==> config.mk <==
export PLATFORM = asap7
export DESIGN_NAME = uart_rx_frame_parser
export DESIGN_NICKNAME = d
export VERILOG_FILES = /design/src/rtl/uart_pkg.sv /design/src/rtl/uart_frame_buf.sv /design/src/rtl/uart_rx_frame_parser.sv
export SDC_FILE = /design/constraint.sdc
export NUM_CORES = 1
export LEC_CHECK = 0
export ABC_AREA = 0
export ABC_CLOCK_PERIOD_IN_PS = 390
export BUFFER_PORTS_ARGS = -buffer_cell BUFx4_ASAP7_75t_R
export CAP_MARGIN = 30
export CORE_MARGIN = 0.5
export CORE_UTILIZATION = 30
export CORNER = BC
export DETAILED_ROUTE_END_ITERATION = 8
export MAX_ROUTING_LAYER = M5
export PLACE_DENSITY_LB_ADDON = 0.2
export SETUP_SLACK_MARGIN = 5.0
export SYNTH_ARGS = -nofsm -noshare
export SYNTH_HDL_FRONTEND = slang
export SYNTH_HIERARCHICAL = 1
export SYNTH_MINIMUM_KEEP_SIZE = 0
export SYNTH_SLANG_ARGS = --single-unit
==> constraint.sdc <==
# times in ps, capacitances in fF
create_clock -name sys_clk -period 390 [get_ports sys_clk]
set_input_delay 19.5 -clock sys_clk [delete_from_list [all_inputs] [get_ports sys_clk]]
set_output_delay 19.5 -clock sys_clk [all_outputs]
set_load 1 [all_outputs]
==> src/rtl/uart_pkg.sv <==
// Shared UART definitions: frame parser states, header byte and
// the inter-byte timeout derivation used by the uart blocks.
package uart_pkg;

  typedef enum logic [2:0] {
    ST_IDLE,
    ST_LEN,
    ST_PAYLOAD,
    ST_CSUM,
    ST_DRAIN
  } rx_state_t;

  localparam logic [7:0] HDR_DEFAULT = 8'h55;

  // About two byte times of line silence (10 bits per byte)
  function automatic int calc_timeout(input int clk_fre,
                                      input int bps);
    return (clk_fre / bps) * 20;
  endfunction

endpackage

==> src/rtl/uart_frame_buf.sv <==
// Payload buffer for the frame parser: one synchronous write
// port, one combinational read port.
module uart_frame_buf #(
  parameter int DEPTH = 16,
  parameter int AW    = 4
) (
  input  logic          clk,
  input  logic          wr_en,
  input  logic [AW-1:0] wr_addr,
  input  logic [7:0]    wr_data,
  input  logic [AW-1:0] rd_addr,
  output logic [7:0]    rd_data
);

  logic [7:0] mem [DEPTH];

  always_ff @(posedge clk) begin
    if (wr_en) begin
      mem[wr_addr] <= wr_data;
    end
  end

  assign rd_data = mem[rd_addr];

endmodule

==> src/rtl/uart_rx_frame_parser.sv <==
// Assembles 0x55|LEN|payload|CSUM frames from the uart byte
// receiver, verifies them and streams the payload out.
module uart_rx_frame_parser
  import uart_pkg::*;
#(
  parameter int         BPS     = 230400,
  parameter int         CLK_FRE = 50_000_000,
  parameter int         MAX_LEN = 16,
  parameter logic [7:0] HDR     = HDR_DEFAULT,
  parameter int         TIMEOUT = calc_timeout(CLK_FRE, BPS)
) (
  input  logic       sys_clk,
  input  logic       sys_rst,
  input  logic       uart_rx_done,
  input  logic [7:0] uart_rx_data,
  output logic       out_valid,
  input  logic       out_ready,
  output logic [7:0] out_data,
  output logic       out_last,
  output logic [7:0] frame_len,
  output logic       err_csum,
  output logic       err_len,
  output logic       err_timeout,
  output logic       drop
);

  localparam int IW = (MAX_LEN > 1) ? $clog2(MAX_LEN) : 1;
  localparam int GW = $clog2(TIMEOUT + 1);

  rx_state_t   state_q, state_d;
  logic [7:0]  len_q, len_d;
  logic [7:0]  sum_q, sum_d;
  logic [IW-1:0] idx_q, idx_d;
  logic [IW-1:0] rd_q, rd_d;
  logic [GW-1:0] gap_q, gap_d;
  logic        csum_q, csum_d;
  logic        lerr_q, lerr_d;
  logic        tmo_q, tmo_d;
  logic        drop_q, drop_d;
  logic        wr_en;
  logic        hs;
  logic        expired;
  logic        is_last;
  logic [7:0]  rd_byte;

  uart_frame_buf #(
    .DEPTH (MAX_LEN),
    .AW    (IW)
  ) u_buf (
    .clk     (sys_clk),
    .wr_en   (wr_en),
    .wr_addr (idx_q),
    .wr_data (uart_rx_data),
    .rd_addr (rd_q),
    .rd_data (rd_byte)
  );

  assign is_last = (8'(rd_q) == len_q - 8'd1);
  assign hs      = (state_q == ST_DRAIN) && out_ready;
  // A strobe in the expiry cycle wins over the timeout
  assign expired = !uart_rx_done &&
                   (gap_q == GW'(TIMEOUT - 1));

  always_comb begin
    state_d = state_q;
    len_d   = len_q;
    sum_d   = sum_q;
    idx_d   = idx_q;
    rd_d    = rd_q;
    gap_d   = '0;
    wr_en   = 1'b0;
    csum_d  = 1'b0;
    lerr_d  = 1'b0;
    tmo_d   = 1'b0;
    drop_d  = 1'b0;
    unique case (state_q)
      ST_IDLE: begin
        if (uart_rx_done && uart_rx_data == HDR) begin
          state_d = ST_LEN;
        end
      end
      ST_LEN, ST_PAYLOAD, ST_CSUM: begin
        gap_d = uart_rx_done ? '0 : gap_q + GW'(1);
        if (expired) begin
          tmo_d   = 1'b1;
          state_d = ST_IDLE;
        end else if (uart_rx_done) begin
          if (state_q == ST_LEN) begin
            if (uart_rx_data != 8'd0 &&
                uart_rx_data <= 8'(MAX_LEN)) begin
              len_d   = uart_rx_data;
              sum_d   = uart_rx_data;
              idx_d   = '0;
              state_d = ST_PAYLOAD;
            end else begin
              lerr_d  = 1'b1;
              state_d = ST_IDLE;
            end
          end else if (state_q == ST_PAYLOAD) begin
            wr_en = 1'b1;
            sum_d = sum_q + uart_rx_data;
            idx_d = idx_q + IW'(1);
            if (8'(idx_q) == len_q - 8'd1) begin
              state_d = ST_CSUM;
            end
          end else begin
            if (uart_rx_data == sum_q) begin
              rd_d    = '0;
              state_d = ST_DRAIN;
            end else begin
              csum_d  = 1'b1;
              state_d = ST_IDLE;
            end
          end
        end
      end
      ST_DRAIN: begin
        drop_d = uart_rx_done;
        if (hs) begin
          rd_d = rd_q + IW'(1);
          if (is_last) begin
            state_d = ST_IDLE;
          end
        end
      end
      default: state_d = ST_IDLE;
    endcase
  end

  always_ff @(posedge sys_clk or posedge sys_rst) begin
    if (sys_rst) begin
      state_q <= ST_IDLE;
      len_q   <= '0;
      sum_q   <= '0;
      idx_q   <= '0;
      rd_q    <= '0;
      gap_q   <= '0;
      csum_q  <= 1'b0;
      lerr_q  <= 1'b0;
      tmo_q   <= 1'b0;
      drop_q  <= 1'b0;
    end else begin
      state_q <= state_d;
      len_q   <= len_d;
      sum_q   <= sum_d;
      idx_q   <= idx_d;
      rd_q    <= rd_d;
      gap_q   <= gap_d;
      csum_q  <= csum_d;
      lerr_q  <= lerr_d;
      tmo_q   <= tmo_d;
      drop_q  <= drop_d;
    end
  end

  assign out_valid   = (state_q == ST_DRAIN);
  assign out_data    = out_valid ? rd_byte : 8'd0;
  assign out_last    = out_valid && is_last;
  assign frame_len   = len_q;
  assign err_csum    = csum_q;
  assign err_len     = lerr_q;
  assign err_timeout = tmo_q;
  assign drop        = drop_q;

endmodule

* Yosys cells after proc, flatten, opt, wreduce, memory -nomap -nowiden *
Memories as Yosys holds them, arrays and structs flattened.
Cells that the tools add are included.

storage, ports and cells
  flip-flop bits (word level) = 44
  bits in writable memories = 128
  input port bits = 12
  output and inout bits = 22
  word-level logic and storage cells = 101
  memories = 1

operators by class
  add/subtract/negate cells = 5
  $lt $le $gt $ge = 1
  equal/unequal tests = 20
  multiplexer cells = 48
  bitwise gates (word level) = 1
  reductions and logical operators = 15

memory list
  memory     words  bits a word  read ports  clocked after memory_dff  wr ports  RTL line              source
  u_buf.mem  16     8            1           0                         1         uart_frame_buf.sv:15  logic [7:0] mem [DEPTH];

operators with widths
  operator                                                         number
  2-to-1 mux 4 bit                                                 9
  2-to-1 mux 8 bit                                                 4
  2-to-1 mux 3 bit                                                 9
  2-to-1 mux 13 bit                                                2
  2-to-1 mux 1 bit                                                 21
  equality test 4 x 8 -> 1 bit                                     2
  AND reduction 5 bit                                              3
  adder 13 x 1 -> 13 bit (second input constant)                   1
  equality test 13 bit (second input constant)                     1
  inequality test 2 bit (second input constant)                    6
  case mux 3 bit (3 select lines)                                  1
  adder 4 x 1 -> 4 bit (second input constant)                     2
  adder 8 bit                                                      1
  equality test 8 x 7 -> 1 bit (second input constant)             1
  equality test 8 bit                                              1
  less-or-equal comparator 8 x 5 -> 1 bit (second input constant)  1
  case mux 4 bit (2 select lines)                                  1
  nonzero test 8 bit                                               1
  subtractor 8 x 1 -> 8 bit (second input constant)                1
  AND reduction 7 bit                                              1
  equality test 3 x 2 -> 1 bit (second input constant)             2
  inequality test 2 x 1 -> 1 bit (second input constant)           3
  logical AND 1 bit                                                5
  inequality test 5 bit (second input constant)                    1
  other kinds (9)                                                  10

* Depth between registers and ports, before layout *
Gate-level depths: netlist (run 1).

  depth in word-level cells = 8
  depth in mapped cells = 11
  depth with buffers taken out = 10

* Modules after synthesis *
Netlist (run 1), hierarchy kept.

by module, submodules not included
  module                times used  cells each  area each (µm²)
  uart_frame_buf        1           694         90.250
  uart_rx_frame_parser  1           330         44.294

* Least setup slack after synthesis (run 1) *
Ideal clock, no wire load.

  kind = register to register
  start = register state_q[1]
  end = memory u_buf.mem[0][5]
  data arrival time = 258.8 ps
  required time = 374.9 ps
  setup slack = 116.2 ps
  stages on the path, launching flop included = 12
  clock period less this slack = 273.8 ps
  cells stage by stage = DFFASRHQNx1 -> BUFx2 -> INVx1 -> AND3x1 -> NAND2x1 -> INVx1 -> INVx1 -> OR5x1 -> BUFx3 -> BUFx6f -> NAND2x1 -> OA21x2

on the way
  word-level cells in the longest chain between the ends = 8
  elaborated cells between the ends (all ways) = 11
  classes of those cells = 3 x eq/ne; 7 x mux; 1 x reduce/logical

ends and longest elaborated chain
  element                                     RTL line                                                source
  start: declaration                          uart_rx_frame_parser.sv:30                              rx_state_t state_q, state_d;
  start signal: assignment                    uart_rx_frame_parser.sv:143                             state_q <= state_d;
  equality test 3 x 2 -> 1 bit                uart_rx_frame_parser.sv:76, uart_rx_frame_parser.sv:99
  2-to-1 mux 1 bit                            uart_rx_frame_parser.sv:99                              end else if (state_q == ST_PAYLOAD) begin
  2-to-1 mux 1 bit                            uart_rx_frame_parser.sv:88                              if (state_q == ST_LEN) begin
  2-to-1 mux 1 bit                            uart_rx_frame_parser.sv:87                              end else if (uart_rx_done) begin
  2-to-1 mux 1 bit                            uart_rx_frame_parser.sv:84                              if (expired) begin
  2-to-1 mux 1 bit (*)                        uart_rx_frame_parser.sv:76                              unique case (state_q)
  named net wr_en                             uart_rx_frame_parser.sv:40                              logic wr_en;
  2-to-1 mux 1 bit (*)                        uart_frame_buf.sv:18                                    if (wr_en) begin
  2-to-1 mux 1 bit (not written as such) (*)  uart_frame_buf.sv:19                                    mem[wr_addr] <= wr_data;
  end: declaration                            uart_frame_buf.sv:15

The timed path passes the listed nets; every way through them passes the cells marked *.

* Final worst setup path (run 1) *
  start = register rd_q[1]
  end = output port out_data[0]

on the way
  word-level cells in the longest chain between the ends = 2

ends and longest elaborated chain
  element                   RTL line                     source
  start: declaration        uart_rx_frame_parser.sv:34   logic [IW-1:0] rd_q, rd_d;
  start signal: assignment  uart_rx_frame_parser.sv:147  rd_q <= rd_d;
  memory (16 x 8 bit)       --
  named net rd_byte[0]      uart_rx_frame_parser.sv:44   logic [7:0] rd_byte;
  2-to-1 mux 8 bit          uart_rx_frame_parser.sv:157  assign out_data = out_valid ? rd_byte : 8'd0;
  end: declaration          uart_rx_frame_parser.sv:18   output logic [7:0] out_data,

The timed path passes the listed nets, and every way through them passes these cells.

==> results by group, run 1 <==
Critical path
  – Crit path buf inv count: 3
  – Slowest cell on crit path: DFFASRHQNx1_ASAP7_75t_R
  – Setup CP Type: reg -> out
  – Worst Reg-to-Reg Cells: 8
  – Delay of the slowest critical-path stage: about 66 ps
  – Most numerous cell on the critical path: AND2x2_ASAP7_75t_R
  – Critical path data arrival time: 353 ps
  – Critical Path Stages: 8
  – CP Cell Sequence: INVx3 -> BUFx6f -> NAND2x1 -> OA211x2 -> OA33x2 -> AND2x2 -> AND2x2 -> BUFx4
  – Largest driver fanout on the critical path: 35
  – Largest delay share family, worst path: buffers and inverters
  – Endpoint type of the worst setup path: primary output
  – WP data required: between 300 and 400 ps
  – Crit path launch type: register

Run status
  – Status: complete, no violations

STA
  – Final setup violation count: 0
  – Ratio of final minimum period to clock period: 0.955
  – Min cycle time layout: 373 ps
  – Actual slew at the worst max-slew pin: between 100 and 150 ps
  – Setup repair after global routing missed its margin: no
  – Final total negative setup slack: 0 ps
  – Hold violation total from the final report: 0
  – Fmax: 2.68 GHz
  – Crit path setup slack, layout: 17.4 ps
  – Slew Viols, Final: 0
  – Worst Clk Skew: 4.19 ps
  – Slew HR: 0.623

Synthesis
  – Simple-gate share of the synthesized area: 0.240
  – Compound-Gate Fraction of Synth Area: 0.215
  – Dominant combinational cell family by area after synthesis: simple AND/OR/NAND/NOR gates
  – Number of register bits inferred by synthesis: between 150 and 200
  – Avg Cell Area, Syn: roughly 0.13 um2
  – Synth area leaders: DFFHQNx1_ASAP7_75t_R (28%), NAND2x1_ASAP7_75t_R (13%), DFFASRHQNx1_ASAP7_75t_R (12%)
  – Area leader, netlist: DFFHQNx1_ASAP7_75t_R
  – Cell count after synthesis: roughly 1000
  – Arithmetic-cell share of the synthesized area counting full adders, half adders and majority gates: 0.00596
  – Ys flop type: DFFHQNx1_ASAP7_75t_R
  – Synth Cell Area: 135 um2
  – Commonest cells in the synthesized netlist: NAND2x1_ASAP7_75t_R (193), DFFHQNx1_ASAP7_75t_R (128), INVx1_ASAP7_75t_R (118), OA21x2_ASAP7_75t_R (105), OA211x2_ASAP7_75t_R (71)
  – Xor and xnor area share after synthesis: 0.0312
  – Unique cell type count in the Yosys netlist: 44
  – Proportion of netlist area held by the largest area contributor: 0.277
  – Count leader, synth: NAND2x1_ASAP7_75t_R
  – Total of warnings raised by yosys: 33
  – Share of the yosys chip area belonging to registers: 0.401
  – Share of synthesized registers carrying an async set or reset: 0.256

Pwr
  – Internal power consumption: 0.00164 W
  – Switching portion of total power: 0.302
  – Clock network fraction of total power: 0.284
  – Switch Pwr: 0.000710 W
  – Fraction of power consumed by sequential logic: 0.410
  – Combinational share of power: 0.307
  – PD cells: around 16000 nW/um2
  – Leakage power of the design: between 90 and 100 nW
  – VDD IR max: roughly 3.9 mV

Placed design
  – Count of port buffers added during placement: 33
  – Placement-stage worst setup slack: ~68 ps
  – Placed cell areas: 136 um2
  – Dpl hpwl: approximately 1.8 mm
  – Routability congestion estimate from global placement: 0.562
  – Number of placed instances with taps included: roughly 1200

Floorplan
  – Floorplan die area: between 400 and 500 um2
  – IO Pins: 34
  – Die outline width: around 22 um
  – Effective utilization at floorplan: 0.303
  – Height of the die: roughly 22 um
  – Number of core rows: roughly 80
  – Core region area: 445 um2

Final layout
  – Fin nets: around 1100
  – Antenna diode instance count: 0
  – Area of all placed cells without fillers: roughly 140 um2
  – Synth-to-layout area growth: 6.38%
  – Count of placed standard cells in the final layout, fillers left out: roughly 1200
  – Fraction of the core area covered by cells at the end of the flow: 0.322
  – Fraction of layout cells with a size suffix above 1: 0.342

Clock network
  – Number of levels the H-tree was split into: 4
  – Clock root cell: BUFx4_ASAP7_75t_R
  – Clk buf depth: 2
  – Post-CTS Setup Repair Bufs: 0
  – Number of sinks handled by clock tree synthesis: between 150 and 200
  – Clock buffer count from CTS: 17
  – Skew-Pair Late Insertion Delay: 65 ps
  – CTS clock-pin slew for the worst setup and hold paths: approximately 13 ps
  – CTS tree: done

Routing
  – Post-route ant nets: 0
  – Wire length reported by the detailed router: about 2.8 mm
  – Length of the first detailed-routing pass in iterations: 3
  – Starting DRT DRC Count: between 200 and 250
  – Routed via count divided by cell count: just over 7
  – Via count: just under 9000
  – Number of DRC violations after detailed routing: 0
  – Drt wl/cell: 2.31 um

Job
  – Number of max-cap violations: 0

GRT
  – Vias in the first global route: approximately 8000
  – Global-route wire length before repair: between 4 and 5 mm
  – Remaining Overflow, GRT: 0
  – Global-route usage over all layers: 0.0934
  – Maximum number of pins on one net before global-route repair: 43

Worst hold path
  – Hold Crit Class: in -> async
logic make-up after synthesis:
group                      after synthesis
xor gates and xnor gates                26
buffers and inverters                  203
other                                    1
adders and majority gates                5
and+or+nand+nor                        357
AOI/OAI and AO/OA                      260
DFF                                    172
worst min-delay path, delay by kind of cell:
kind	cells	cell delay, ps
buffers and inverters	5	72
timing repair:
| action | CTS | global route |
|---|---|---|
| endpoints found under the hold margin | 155 | 0 |
| gates resized for setup | 0 | 1 |
| hold buffers | 15 | 0 |
| setup endpoints to repair | 0 | 8 |
per-stage QoR:
stage	hold WS (ps)	total power, W
floorplan	23.1	0.00164
global route	0.386	0.00242
global placement	40.3	0.00170
CTS	0.362	0.00236
finish	5.03	0.00235
detailed placement	41.3	0.00170
sequential cells by signal, indices dropped and copies added (netlist names):
signal and flops:
idx_q 4, drop 1, u_buf/mem 128, gap_q 13, err_csum 1, frame_len 8, rd_q 4, err_len 1
err_timeout 1, sum_q 8, state_q 3
power by group through the flow:
stage / Combinational (W) / Clock [W] / Sequential (W)
after floorplan: 0.000687 / 0 / 0.000952
after global placement: 0.000717 / 0 / 0.000987
after detailed placement: 0.000716 / 0 / 0.000985
after CTS: 0.000722 / 0.000677 / 0.000964
after global routing: 0.000756 / 0.000697 / 0.000972
final: 0.000721 / 0.000667 / 0.000964
per-layer routing:
metal  global-route usage  vias up  wire [um]  share of wire
M1                      -     3439          -              -
M2                  0.180     4983       1340           0.47
M3                  0.140      263       1360           0.48
M4                 0.0155       32        107          0.038
M5                 0.0146        0         34          0.012
M6                      -        0          0              0
M7                      -        -          0              0
cells in the final DEF, fill, tap and decap left out, types with 11 or more instances in the layout:
cell	count
OA211x2_ASAP7_75t_R	71
NAND2x1_ASAP7_75t_R	193
AND2x2_ASAP7_75t_R	30
BUFx10_ASAP7_75t_R	16
AND3x1_ASAP7_75t_R	30
OR3x1_ASAP7_75t_R	13
INVx1_ASAP7_75t_R	116
NOR2x1_ASAP7_75t_R	39
DFFHQNx1_ASAP7_75t_R	128
TIEHIx1_ASAP7_75t_R	44
OA21x2_ASAP7_75t_R	105
OA33x2_ASAP7_75t_R	16
BUFx4_ASAP7_75t_R	34
XNOR2x2_ASAP7_75t_R	20
OR4x1_ASAP7_75t_R	17
AO21x1_ASAP7_75t_R	30
DFFASRHQNx1_ASAP7_75t_R	44
BUFx2_ASAP7_75t_R	16
OR5x1_ASAP7_75t_R	11
worst paths after layout:
| check | from | endpoint | slack [ps] |
|---|---|---|---|
| max in group asynchronous | sys_rst | gap_q[9]$_DFF_PP0_ | 347 |
| min | sys_rst | gap_q[6]$_DFF_PP0_ | 5 |
| max reg2reg | state_q[1]$_DFFE_PP0P_ | u_buf/mem[1][3]$_DFFE_PP_ | 65 |
| min reg2reg | u_buf/mem[5][2]$_DFFE_PP_ | u_buf/mem[5][2]$_DFFE_PP_ | 45 |
| min in group sys_clk | uart_rx_done | err_len$_DFF_PP0_ | 5 |
| max | rd_q[1]$_DFFE_PP0P_ | out_data[0] | 17 |
cell type report:
cell class	count	area, um2
clock inverters	5	0.452
tie cells	44	1.92
inverters	122	5.44
multi-input cells	648	66.2
fillers	2155	302
flip-flops and latches	172	54.0
well taps	156	4.55
repair buffers	53	5.07
clock buffers	27	5.48
Note: power is estimated with default switching activity, not from simulation.
==> inputs of run 2 (changes only) <==
--- a/config.mk
+++ b/config.mk
@@ -5,7 +5,7 @@
 export SDC_FILE = /design/constraint.sdc
 export NUM_CORES = 1
 export LEC_CHECK = 0
-export ABC_AREA = 0
+export ABC_AREA = 1
 export ABC_CLOCK_PERIOD_IN_PS = 390
 export BUFFER_PORTS_ARGS = -buffer_cell BUFx4_ASAP7_75t_R
 export CAP_MARGIN = 30
==> results by group, run 2 <==
Run status
  – Status: complete, no violations (unchanged)

STA
  – Fmax: 2.69 GHz (was 2.68 GHz)
  – Actual slew at the worst max-slew pin: 166 ps (was 121 ps)
  – Worst Clk Skew: 5.11 ps (was 4.19 ps)
  – Min cycle time layout: 372 ps (was 373 ps)
  – Slew Viols, Final: 0 (unchanged)
  – Setup repair after global routing missed its margin: no (unchanged)
  – Slew HR: 0.480 (was 0.623)
  – Final setup violation count: 0 (unchanged)
  – Hold violation total from the final report: 0 (unchanged)
  – Ratio of final minimum period to clock period: 0.955 (about the same)
  – Final total negative setup slack: 0 ps (unchanged)

Critical path
  – Critical path data arrival time: 353 ps (about the same)
  – WP data required: 371 ps (about the same)
  – Crit path launch type: register (unchanged)
  – Endpoint type of the worst setup path: primary output (unchanged)
  – Setup CP Type: reg -> out (unchanged)
  – Largest driver fanout on the critical path: 63 (was 35)

Clock network
  – Clock root cell: BUFx8_ASAP7_75t_R (was BUFx4_ASAP7_75t_R)
  – Post-CTS Setup Repair Bufs: 0 (unchanged)
  – Skew-Pair Late Insertion Delay: 61 ps (was 65 ps)
  – Clock buffer count from CTS: 17 (unchanged)
  – CTS clock-pin slew for the worst setup and hold paths: 12 ps (was 13 ps)
  – CTS tree: done (unchanged)
  – Number of sinks handled by clock tree synthesis: 172 (unchanged)
  – Clk buf depth: 2 (unchanged)
  – Number of levels the H-tree was split into: 4 (unchanged)

Final layout
  – Synth-to-layout area growth: 7.69% (was 6.38%)
  – Count of placed standard cells in the final layout, fillers left out: 1333 (was 1227)
  – Fin nets: 1172 (was 1072)
  – Antenna diode instance count: 0 (unchanged)
  – Number of flip-flops in the largest register: 128 (unchanged)
  – Biggest regs: u_buf/mem (128), gap_q (13) (unchanged)
  – Area of all placed cells without fillers: 158 um2 (was 143 um2)
  – Register ranked first by flip-flop count: u_buf/mem (unchanged)
  – Fraction of layout cells with a size suffix above 1: 0.245 (was 0.342)
  – Commonest cells after routing, fill and taps aside: NAND2x1_ASAP7_75t_R (201), DFFHQNx1_ASAP7_75t_R (128), OA21x2_ASAP7_75t_R (113) (was NAND2x1_ASAP7_75t_R (193), DFFHQNx1_ASAP7_75t_R (128), INVx1_ASAP7_75t_R (116))
  – Commonest non-fill, non-tap cell in the layout: NAND2x1_ASAP7_75t_R (unchanged)
  – Fraction of the core area covered by cells at the end of the flow: 0.327 (was 0.322)

Placed design
  – Routability congestion estimate from global placement: 0.568 (was 0.562)
  – Number of placed instances with taps included: 1288 (was 1180)
  – Placed cell areas: 149 um2 (was 136 um2)
  – Count of port buffers added during placement: 33 (unchanged)
  – Dpl hpwl: 2.01 mm (was 1.84 mm)

Synthesis
  – Cell count after synthesis: 1112 (was 1024)
  – Number of register bits inferred by synthesis: 172 (unchanged)
  – Count leader, synth: NAND2x1_ASAP7_75t_R (unchanged)
  – Share of the yosys chip area belonging to registers: 0.369 (was 0.401)
  – Total of warnings raised by yosys: 33 (unchanged)
  – Area leader, netlist: DFFHQNx1_ASAP7_75t_R (unchanged)
  – Ys flop type: DFFHQNx1_ASAP7_75t_R (unchanged)
  – Proportion of netlist area held by the largest area contributor: 0.255 (was 0.277)
  – Avg Cell Area, Syn: 0.132 um2 (was 0.131 um2)
  – Commonest cells in the synthesized netlist: NAND2x1_ASAP7_75t_R (201), DFFHQNx1_ASAP7_75t_R (128), OA21x2_ASAP7_75t_R (113), AOI21x1_ASAP7_75t_R (105), NOR2x1_ASAP7_75t_R (97) (was NAND2x1_ASAP7_75t_R (193), DFFHQNx1_ASAP7_75t_R (128), INVx1_ASAP7_75t_R (118), OA21x2_ASAP7_75t_R (105), OA211x2_ASAP7_75t_R (71))
  – Synth area leaders: DFFHQNx1_ASAP7_75t_R (26%), NAND2x1_ASAP7_75t_R (12%), DFFASRHQNx1_ASAP7_75t_R (11%) (was DFFHQNx1_ASAP7_75t_R (28%), NAND2x1_ASAP7_75t_R (13%), DFFASRHQNx1_ASAP7_75t_R (12%))
  – Share of synthesized registers carrying an async set or reset: 0.256 (unchanged)
  – Unique cell type count in the Yosys netlist: 41 (was 44)
  – Synth Cell Area: 146 um2 (was 135 um2)

Floorplan
  – Die outline width: 23.1 um (was 22.2 um)
  – Floorplan die area: 533 um2 (was 492 um2)
  – Height of the die: 23.1 um (was 22.2 um)
  – Number of core rows: 81 (was 78)
  – Effective utilization at floorplan: 0.304 (was 0.303)
  – IO Pins: 34 (unchanged)
  – Core region area: 482 um2 (was 445 um2)

Job
  – Number of max-cap violations: 0 (unchanged)

Routing
  – Via count: 9075 (was 8717)
  – Wire length reported by the detailed router: 3.09 mm (was 2.84 mm)
  – Routed via count divided by cell count: 6.81 (was 7.10)
  – Post-route ant nets: 0 (unchanged)
  – Starting DRT DRC Count: 110 (was 203)
  – Length of the first detailed-routing pass in iterations: 4 (was 3)
  – Number of DRC violations after detailed routing: 0 (unchanged)
  – Drt wl/cell: 2.32 um (was 2.31 um)

Pwr
  – VDD IR max: 4.53 mV (was 3.95 mV)
  – Post-layout total power: 0.00213 W (was 0.00235 W)
  – Leakage power of the design: 101 nW (was 94.2 nW)
  – PD cells: 13500 nW/um2 (was 16400 nW/um2)

GRT
  – Global-route usage over all layers: 0.0948 (was 0.0934)
  – Global-route wire length before repair: 4.76 mm (was 4.35 mm)
  – Maximum number of pins on one net before global-route repair: 64 (was 43)
  – Remaining Overflow, GRT: 0 (unchanged)
  – Vias in the first global route: 8282 (was 7848)

Worst hold path
  – Hold Crit Class: in -> async (unchanged)
-- run 2: cell types whose count changed after synthesis, moves of 16 or more --
cell / delta
AOI21x1_ASAP7_75t_R: +100
OA211x2_ASAP7_75t_R: -71
NOR2x1_ASAP7_75t_R: +58
OAI21x1_ASAP7_75t_R: +49
AO21x1_ASAP7_75t_R: +26
INVx1_ASAP7_75t_R: -24
NAND2x2_ASAP7_75t_R: +20
BUFx2_ASAP7_75t_R: -16
OA33x2_ASAP7_75t_R: -16
-- run 2: kinds of logic after synthesis --
logic type,Yosys count,synth area share
AOI/OAI and AO/OA,342,0.251
DFF,172,0.369
adders and majority gates,3,0.00369
other,1,0.000299
xor gates and xnor gates,23,0.0254
and+or+nand+nor,400,0.261
buffers and inverters,171,0.0898
-- run 2: area by class of cell --
cell class,count,area (um2)
Sequential cell,172,54.0
Tap cell,162,4.72
Timing Repair Buffer,52,4.96
Tie cell,44,1.92
Clock inverter,4,0.365
Fill cell,2259,324
Multi-Input combinational cell,768,79.1
Inverter,103,4.77
Clock buffer,28,7.70
-- run 2: layer usage --
metal,vias to the layer above,part of all wire,GRT usage,wire length (um)
M5,0,0.017,0.0182,53
M1,3624,-,-,-
M2,5185,0.47,0.184,1470
M4,43,0.029,0.0122,91
M3,223,0.48,0.142,1480
M7,-,0,-,0
M6,0,0,-,0
-- run 2: path summary, 6_finish.rpt --
path / from / to / slack, ps / cells after the start
min in group sys_clk: out_ready / rd_q[0]$_DFFE_PP0P_ / 3 / 4
min: sys_rst / gap_q[8]$_DFF_PP0_ / 2 / 4
max: rd_q[0]$_DFFE_PP0P_ / out_data[6] / 18 / 9
max reg2reg: state_q[0]$_DFFE_PP0P_ / sum_q[0]$_DFFE_PP0P_ / 133 / 7
min reg2reg: sum_q[4]$_DFFE_PP0P_ / sum_q[4]$_DFFE_PP0P_ / 42 / 1
max in group asynchronous: sys_rst / sum_q[6]$_DFFE_PP0P_ / 345 / 4
-- run 2: stage by stage --
stage               worst slack (ps)  hold WS, ps
floorplan                        161         18.8
CTS                             28.9        0.201
finish                          17.6         2.36
global placement                98.9         42.1
detailed placement              95.2         42.5
global route                    6.79         1.56
-- run 2: where the power goes --
| group | total [W] | switching, W | internal, W | leakage, nW |
|---|---|---|---|---|
| Sequential | 0.000638 | 0.0000101 | 0.000628 | 21.9 |
| Combinational | 0.000627 | 0.000378 | 0.000249 | 71.6 |
| Clock | 0.000863 | 0.000298 | 0.000565 | 7.91 |
| Total | 0.00213 | 0.000686 | 0.00144 | 101 |
-- run 2: repair_timing --
| item | in CTS | in global routing |
|---|---|---|
| gates resized for setup | 0 | 0 |
| hold endpoints to repair | 118 | 0 |
| hold buffers | 13 | 0 |
-- run 2: critical path, cell delays in order, from the launching register on --
cell	delay [ps]
DFFASRHQNx1_ASAP7_75t_R	57
INVx2_ASAP7_75t_R	35
BUFx6f_ASAP7_75t_R	31
NAND2x1_ASAP7_75t_R	31
AOI21x1_ASAP7_75t_R	13
AOI21x1_ASAP7_75t_R	12
NAND2x1_ASAP7_75t_R	11
NAND2x1_ASAP7_75t_R	11
AND3x1_ASAP7_75t_R	18
BUFx4_ASAP7_75t_R	18
